[config.mk]
export PLATFORM = asap7
export DESIGN_NAME = booth_pp_accumulator
export DESIGN_NICKNAME = d
export VERILOG_FILES = /design/src/rtl/booth_pp_accumulator.sv
export SDC_FILE = /design/constraint.sdc
export NUM_CORES = 1
export LEC_CHECK = 0
export BUFFER_PORTS_ARGS = -buffer_cell BUFx4_ASAP7_75t_R
export CAP_MARGIN = 5
export CORE_MARGIN = 1
export CORE_UTILIZATION = 55
export CORNER = BC
export CTS_BUF_LIST = BUFx4_ASAP7_75t_R
export CTS_CLUSTER_DIAMETER = 5
export DETAILED_ROUTE_END_ITERATION = 7
export PLACE_DENSITY = 0.77
export SKIP_LAST_GASP = 1
export SYNTH_ARGS = -nofsm -noshare
export SYNTH_HDL_FRONTEND = slang
export SYNTH_SLANG_ARGS = --single-unit
[constraint.sdc]
# times in ps, capacitances in fF
create_clock -name clk -period 420 [get_ports clk]
set_clock_uncertainty 15 [all_clocks]
set_input_delay 21 -clock clk [delete_from_list [all_inputs] [get_ports clk]]
set_output_delay 21 -clock clk [all_outputs]
set_load 2 [all_outputs]
[src/rtl/booth_pp_accumulator.sv]
// Booth partial-product accumulator: 3-stage adder tree reducing eight
// partial products to one product, followed by a signed dot-product accumulator.
module booth_pp_accumulator #(
  parameter int WIDTH_DATA = 16,
  parameter int NUM_PP     = 8,
  parameter int ACC_WIDTH  = 40
) (
  input  logic                           clk,
  input  logic                           rst_n,
  input  logic                           in_valid,
  output logic                           in_ready,
  input  logic                           in_last,
  input  logic [WIDTH_DATA*2*NUM_PP-1:0] pp,
  output logic                           out_valid,
  input  logic                           out_ready,
  output logic [ACC_WIDTH-1:0]           out_data,
  output logic                           out_ovf,
  output logic                           busy
);

  localparam int PW = 2 * WIDTH_DATA;

  logic                 stall;
  logic                 accept;

  logic [3:0][PW-1:0]   s1_d, s1_q;
  logic                 v1_d, v1_q;
  logic                 l1_d, l1_q;

  logic [1:0][PW-1:0]   s2_d, s2_q;
  logic                 v2_d, v2_q;
  logic                 l2_d, l2_q;

  logic [PW-1:0]        p3_d, p3_q;
  logic                 v3_d, v3_q;
  logic                 l3_d, l3_q;

  logic [ACC_WIDTH-1:0] acc_d, acc_q;
  logic                 sticky_d, sticky_q;
  logic                 open_d, open_q;

  logic                 ov_d, ov_q;
  logic [ACC_WIDTH-1:0] od_d, od_q;
  logic                 oo_d, oo_q;

  logic [ACC_WIDTH-1:0] prod_ext;
  logic [ACC_WIDTH-1:0] sum;
  logic                 ovf_new;

  // A held result blocks the whole pipeline, so nothing in flight is lost.
  always_comb begin
    stall  = ov_q & ~out_ready;
    accept = in_valid & ~stall;
  end

  // Stage 1: pairwise sums of the eight partial products.
  always_comb begin
    s1_d = '0;
    for (int i = 0; i < 4; i++) begin
      s1_d[i] = pp[(2*i)*PW +: PW] + pp[(2*i+1)*PW +: PW];
    end
    v1_d = accept;
    l1_d = accept & in_last;
  end

  // Stage 1 register, frozen while stalled.
  always_ff @(posedge clk) begin
    if (!rst_n) begin
      s1_q <= '0;
      v1_q <= 1'b0;
      l1_q <= 1'b0;
    end else if (!stall) begin
      s1_q <= s1_d;
      v1_q <= v1_d;
      l1_q <= l1_d;
    end
  end

  // Stage 2: reduce four sums to two.
  always_comb begin
    s2_d    = '0;
    s2_d[0] = s1_q[0] + s1_q[1];
    s2_d[1] = s1_q[2] + s1_q[3];
    v2_d    = v1_q;
    l2_d    = l1_q;
  end

  // Stage 2 register, frozen while stalled.
  always_ff @(posedge clk) begin
    if (!rst_n) begin
      s2_q <= '0;
      v2_q <= 1'b0;
      l2_q <= 1'b0;
    end else if (!stall) begin
      s2_q <= s2_d;
      v2_q <= v2_d;
      l2_q <= l2_d;
    end
  end

  // Stage 3: final product, exact within the modular product width.
  always_comb begin
    p3_d = s2_q[0] + s2_q[1];
    v3_d = v2_q;
    l3_d = l2_q;
  end

  // Stage 3 register, frozen while stalled.
  always_ff @(posedge clk) begin
    if (!rst_n) begin
      p3_q <= '0;
      v3_q <= 1'b0;
      l3_q <= 1'b0;
    end else if (!stall) begin
      p3_q <= p3_d;
      v3_q <= v3_d;
      l3_q <= l3_d;
    end
  end

  // Sign-extended add with signed overflow detection on the wrapped sum.
  always_comb begin
    prod_ext = ACC_WIDTH'($signed(p3_q));
    sum      = acc_q + prod_ext;
    ovf_new  = (acc_q[ACC_WIDTH-1] == prod_ext[ACC_WIDTH-1]) &
               (sum[ACC_WIDTH-1] != acc_q[ACC_WIDTH-1]);
  end

  // Accumulate, and on a last beat publish the result and restart the sum.
  always_comb begin
    acc_d    = acc_q;
    sticky_d = sticky_q;
    open_d   = open_q;
    ov_d     = ov_q;
    od_d     = od_q;
    oo_d     = oo_q;
    if (!stall) begin
      ov_d = 1'b0;
      if (v3_q) begin
        if (l3_q) begin
          ov_d     = 1'b1;
          od_d     = sum;
          oo_d     = sticky_q | ovf_new;
          acc_d    = '0;
          sticky_d = 1'b0;
          open_d   = 1'b0;
        end else begin
          acc_d    = sum;
          sticky_d = sticky_q | ovf_new;
          open_d   = 1'b1;
        end
      end
    end
  end

  // Accumulator and output registers.
  always_ff @(posedge clk) begin
    if (!rst_n) begin
      acc_q    <= '0;
      sticky_q <= 1'b0;
      open_q   <= 1'b0;
      ov_q     <= 1'b0;
      od_q     <= '0;
      oo_q     <= 1'b0;
    end else begin
      acc_q    <= acc_d;
      sticky_q <= sticky_d;
      open_q   <= open_d;
      ov_q     <= ov_d;
      od_q     <= od_d;
      oo_q     <= oo_d;
    end
  end

  // Open partial sums count as busy even when the pipeline is empty.
  always_comb begin
    in_ready  = ~stall;
    out_valid = ov_q;
    out_data  = od_q;
    out_ovf   = oo_q;
    busy      = v1_q | v2_q | v3_q | open_q | sticky_q | (|acc_q);
  end

endmodule

==> results.yml <==
status:
  run_status: "finished, final reports clean"
detailed_routing:
  post_drt_via_cell_ratio: 7.414
  remaining_drc_errors: 0
  m3_length_um: 4470
  route.layer.m2.wl_um: 3394
  drt_pre_antenna_iters: 4
  route.m4.wl_um: 672
  post_route_antenna_net_violation_count: 0
  number_of_vias_in_the_routed_layout: 31200
  routed_wl_um: 8815
  drt-initial-drc-count: 548
  avgRoutedWirePerCell_um: 2.095
power_and_ir_drop:
  power_frac_clock_pct: 18.2
  power_switching_share_pct: 33.13
  cellPowerDensity_nw_per_um2: 9846
  p_int_w: 0.003197
  comb_power_share_pct: 47.1
  power.net_switching_w: 0.001584
  worst_ir_drop_vdd_mv: 5.655
  register_share_of_total_power_pct: 34.7
  power_leakage_nw: 355.4
finish:
  layout.area.seq_um2: 91.56
  drive_gt1_share_pct: 63.13
  most-common-layout-cells: "BUFx2_ASAP7_75t_R (536), BUFx4_ASAP7_75t_R (379), AND2x2_ASAP7_75t_R (338)"
  area.growth.synth_to_final_pct: 18.77
  multi_input_area_um2: 300.3
  fillers: 3554
  post-route-util_pct: 66.07
  final_common_cell: "BUFx2_ASAP7_75t_R"
  fin_nets: 4190
  num_antenna_cells: 0
setup_path:
  critPathArrivalTime_ps: 406
  timing.critical_path.slowest_stage_cell: "DFFHQNx1_ASAP7_75t_R"
  worst_path_largest_cell_delay_ps: 51
  crit_path_max_fanout: 6
  cp_cell_sequence: "NOR2x1 -> FAx1 -> MAJx2 -> OAI21x1 -> AND4x2 -> OA21x2 -> AOI211x1 -> OR4x2 -> AO21x2 -> OA211x2 -> AO221x2"
  r2r_cells: 11
  r2r_end: "acc_q[38]"
  cp.required_ps: 478
  critPathKind: "reg2reg"
  startpoint_of_the_lowest_slack_register_to_register_path: "acc_q[0]"
  r2r_setup_slack_ps: 72
  setup.worst_path.end_class: "flop"
  worstSetupStartpointType: "flop"
timing:
  max-slew-margin-rel_pct: 0.8678
  setup_viol_count_final: 0
  tns_ps: 0
  hold_viol: 0
  grt_setup_unrepaired: "false"
  achievable-frequency_ghz: 2.870
  final_critical_path_required_period_ps: 348.5
  fin_crit_share_pct: 82.97
  slew_violations: 0
  timing_worst_slew_pin_value_ps: 317.2
worst_hold_path:
  worstHoldPathCells: 5
  timing.hold.worst_endpoint: "s1_q[89]"
  timing.hold.worst.class: "in2reg"
  hold_start: "pp[185]"
yosys:
  synth_nets: 3418
  netlist_area_before_placement_um2: 408.8
  synth.yosys.warnings: 1
  avgSynthCellArea_um2: 0.1298
  synth_cells: 3149
  synth-seq-area-share_pct: 22.40
  synth.ff_latch_count: 314
  synth_flop_cell: "DFFHQNx1_ASAP7_75t_R"
  postSynth.asyncResetShare_pct: 0
  synth_cell_types: 50
die:
  dieArea_um2: 856.3
  core_um2: 734.8
  io_pins: 305
  starting_density_of_the_core_pct: 55.63
  dieHeight_um: 29.26
  fp.dieW_um: 29.26
  row_count: 100
clocking:
  tritoncts: "built"
  cts_num_sinks: 314
  worstSkewPairLatency_ps: 78
  postCtsSetupBuffers: 0
  max-clock-path-buffers: 3
  tritoncts.num_buffers: 56
  cts.root.buffer_cell: "BUFx4_ASAP7_75t_R"
  cts.clk_slew.worst_paths_ps: 13
  htree_levels: 2
placed_design:
  dp_hpwl_um: 6571
  port-buffer-count: 304
  routabilityCongestion: 0.5937
global_route:
  grtUsageTotal_pct: 12.08
  wire_length_of_the_first_global_routing_pass_um: 14230
  grt_max_degree: 107
  gr-total-overflow: 0
  via_count_of_the_first_global_routing_pass: 29970
flow_run:
  maxCapViolCount: 0
## worst max-delay path, delay by kind of cell, from the launching register on
family                   cells  cell delay [ps]
AO/OA/AOI/OAI                6              136
AND/OR/NAND/NOR              3               89
flip-flops                   1               51
adder cells (fa/ha/maj)      2               50
## per-layer routing
| metal | track usage, % | share of wire [%] |
|---|---|---|
| M4 | 2.404 | 7.6 |
| M7 | 0 | 0 |
| M5 | 2.550 | 3.1 |
| M6 | 0 | 0 |
| M2 | 27.73 | 39 |
| M3 | 25.73 | 51 |
## layout make-up
cell class / count / share of cell area (%)
clock buffers: 75 / 1.577
clock inverters: 19 / 0.2492
inverters: 127 / 1.150
multi-input cells: 2565 / 61.85
flip-flops and latches: 314 / 18.86
well taps: 251 / 1.507
repair buffers: 857 / 14.80
## registers in the layout (all words and copies together), names as in the netlist
signal,cells
s1_q,128
s2_q,64
acc_q,40
out_data,40
p3_q,32
l1_q,1
l2_q,1
l3_q,1
open_q,1
out_ovf,1
out_valid,1
sticky_q,1
v1_q,1
v2_q,1
v3_q,1
## worst max path at each step
stage / start / endpoint / cells past startpoint
5_1_grt: acc_q[0] / acc_q[38] / 11
4_1_cts: acc_q[0] / acc_q[38] / 11
2_1_floorplan: acc_q[0] / out_data[38] / 11
6_report: acc_q[0] / acc_q[38] / 11
3_5_place_dp: acc_q[0] / acc_q[38] / 11
3_3_place_gp: acc_q[0] / out_data[38] / 11
## Yosys cell counts (6+ instances only)
library cell / instances / area [um2]
MAJx2_ASAP7_75t_R: 205 / 26.90
AND4x1_ASAP7_75t_R: 39 / 3.980
OA31x2_ASAP7_75t_R: 20 / 4.374
BUFx3_ASAP7_75t_R: 12 / 1.050
DFFHQNx1_ASAP7_75t_R: 314 / 91.56
AOI21x1_ASAP7_75t_R: 76 / 8.865
AO31x2_ASAP7_75t_R: 9 / 2.100
OA21x2_ASAP7_75t_R: 99 / 10.10
FAx1_ASAP7_75t_R: 8 / 1.633
AO22x1_ASAP7_75t_R: 12 / 1.575
AO32x1_ASAP7_75t_R: 14 / 1.633
AND2x2_ASAP7_75t_R: 338 / 29.57
OAI22x1_ASAP7_75t_R: 59 / 8.602
OA22x2_ASAP7_75t_R: 21 / 3.062
AO221x1_ASAP7_75t_R: 36 / 5.249
AOI221x1_ASAP7_75t_R: 6 / 1.225
OR2x2_ASAP7_75t_R: 127 / 11.11
BUFx6f_ASAP7_75t_R: 6 / 0.8748
OAI21x1_ASAP7_75t_R: 32 / 3.732
AO21x1_ASAP7_75t_R: 196 / 17.15
BUFx2_ASAP7_75t_R: 118 / 8.602
OA211x2_ASAP7_75t_R: 211 / 24.61
AND3x1_ASAP7_75t_R: 85 / 7.436
NAND2x1_ASAP7_75t_R: 291 / 25.46
INVx1_ASAP7_75t_R: 127 / 5.555
XOR2x2_ASAP7_75t_R: 331 / 53.09
XNOR2x2_ASAP7_75t_R: 150 / 24.06
AO211x2_ASAP7_75t_R: 18 / 4.199
OR5x1_ASAP7_75t_R: 6 / 0.6998
AOI211x1_ASAP7_75t_R: 25 / 4.374
AND5x1_ASAP7_75t_R: 8 / 0.9331
OR3x1_ASAP7_75t_R: 44 / 3.849
NOR2x1_ASAP7_75t_R: 66 / 5.774
## logic make-up (layout without fill, tap and decap cells)
| family | count (synthesis) | count (layout) | synth area share, % |
|---|---|---|---|
| and+or+nand+nor | 1019 | 1019 | 22.16 |
| AOI/OAI and AO/OA | 847 | 847 | 25.21 |
| xor gates and xnor gates | 486 | 486 | 19.08 |
| DFF | 314 | 314 | 22.40 |
| buffers and inverters | 270 | 1078 | 4.169 |
| adders and majority gates | 213 | 213 | 6.980 |
## per-stage QoR
step / area, um2 / total power [W] / hold slack [ps] / std cells / setup slack, ps
after floorplan: 408.8 / 0.003452 / 19.23 / 3149 / 92.52
after global placement: 437.6 / 0.003705 / 20.26 / 3578 / 76.87
after detailed placement: 437.6 / 0.003731 / 20.49 / 3578 / 71.96
after CTS: 484.3 / 0.004771 / 0.01727 / 4191 / 73.54
after global routing: 485.5 / 0.004924 / 0.1100 / 4208 / 66.54
final: 485.5 / 0.004781 / 5.626 / 4208 / 71.53
## what timing repair did
item                      CTS  global route
resized for setup           0             0
hold endpoints to repair  155            18
hold buffers              519            17
## power by group through the flow
| stage | Combinational [W] | Sequential (W) | Clock (W) |
|---|---|---|---|
| 2_1_floorplan | 0.00184 | 0.00161 | 0 |
| 3_3_place_gp | 0.00202 | 0.00169 | 0 |
| 3_5_place_dp | 0.00204 | 0.00169 | 0 |
| 4_1_cts | 0.00224 | 0.00166 | 0.000874 |
| 5_1_grt | 0.00233 | 0.00167 | 0.000918 |
| 6_report | 0.00225 | 0.00166 | 0.000870 |
Note: power is estimated with default switching activity, not from simulation.
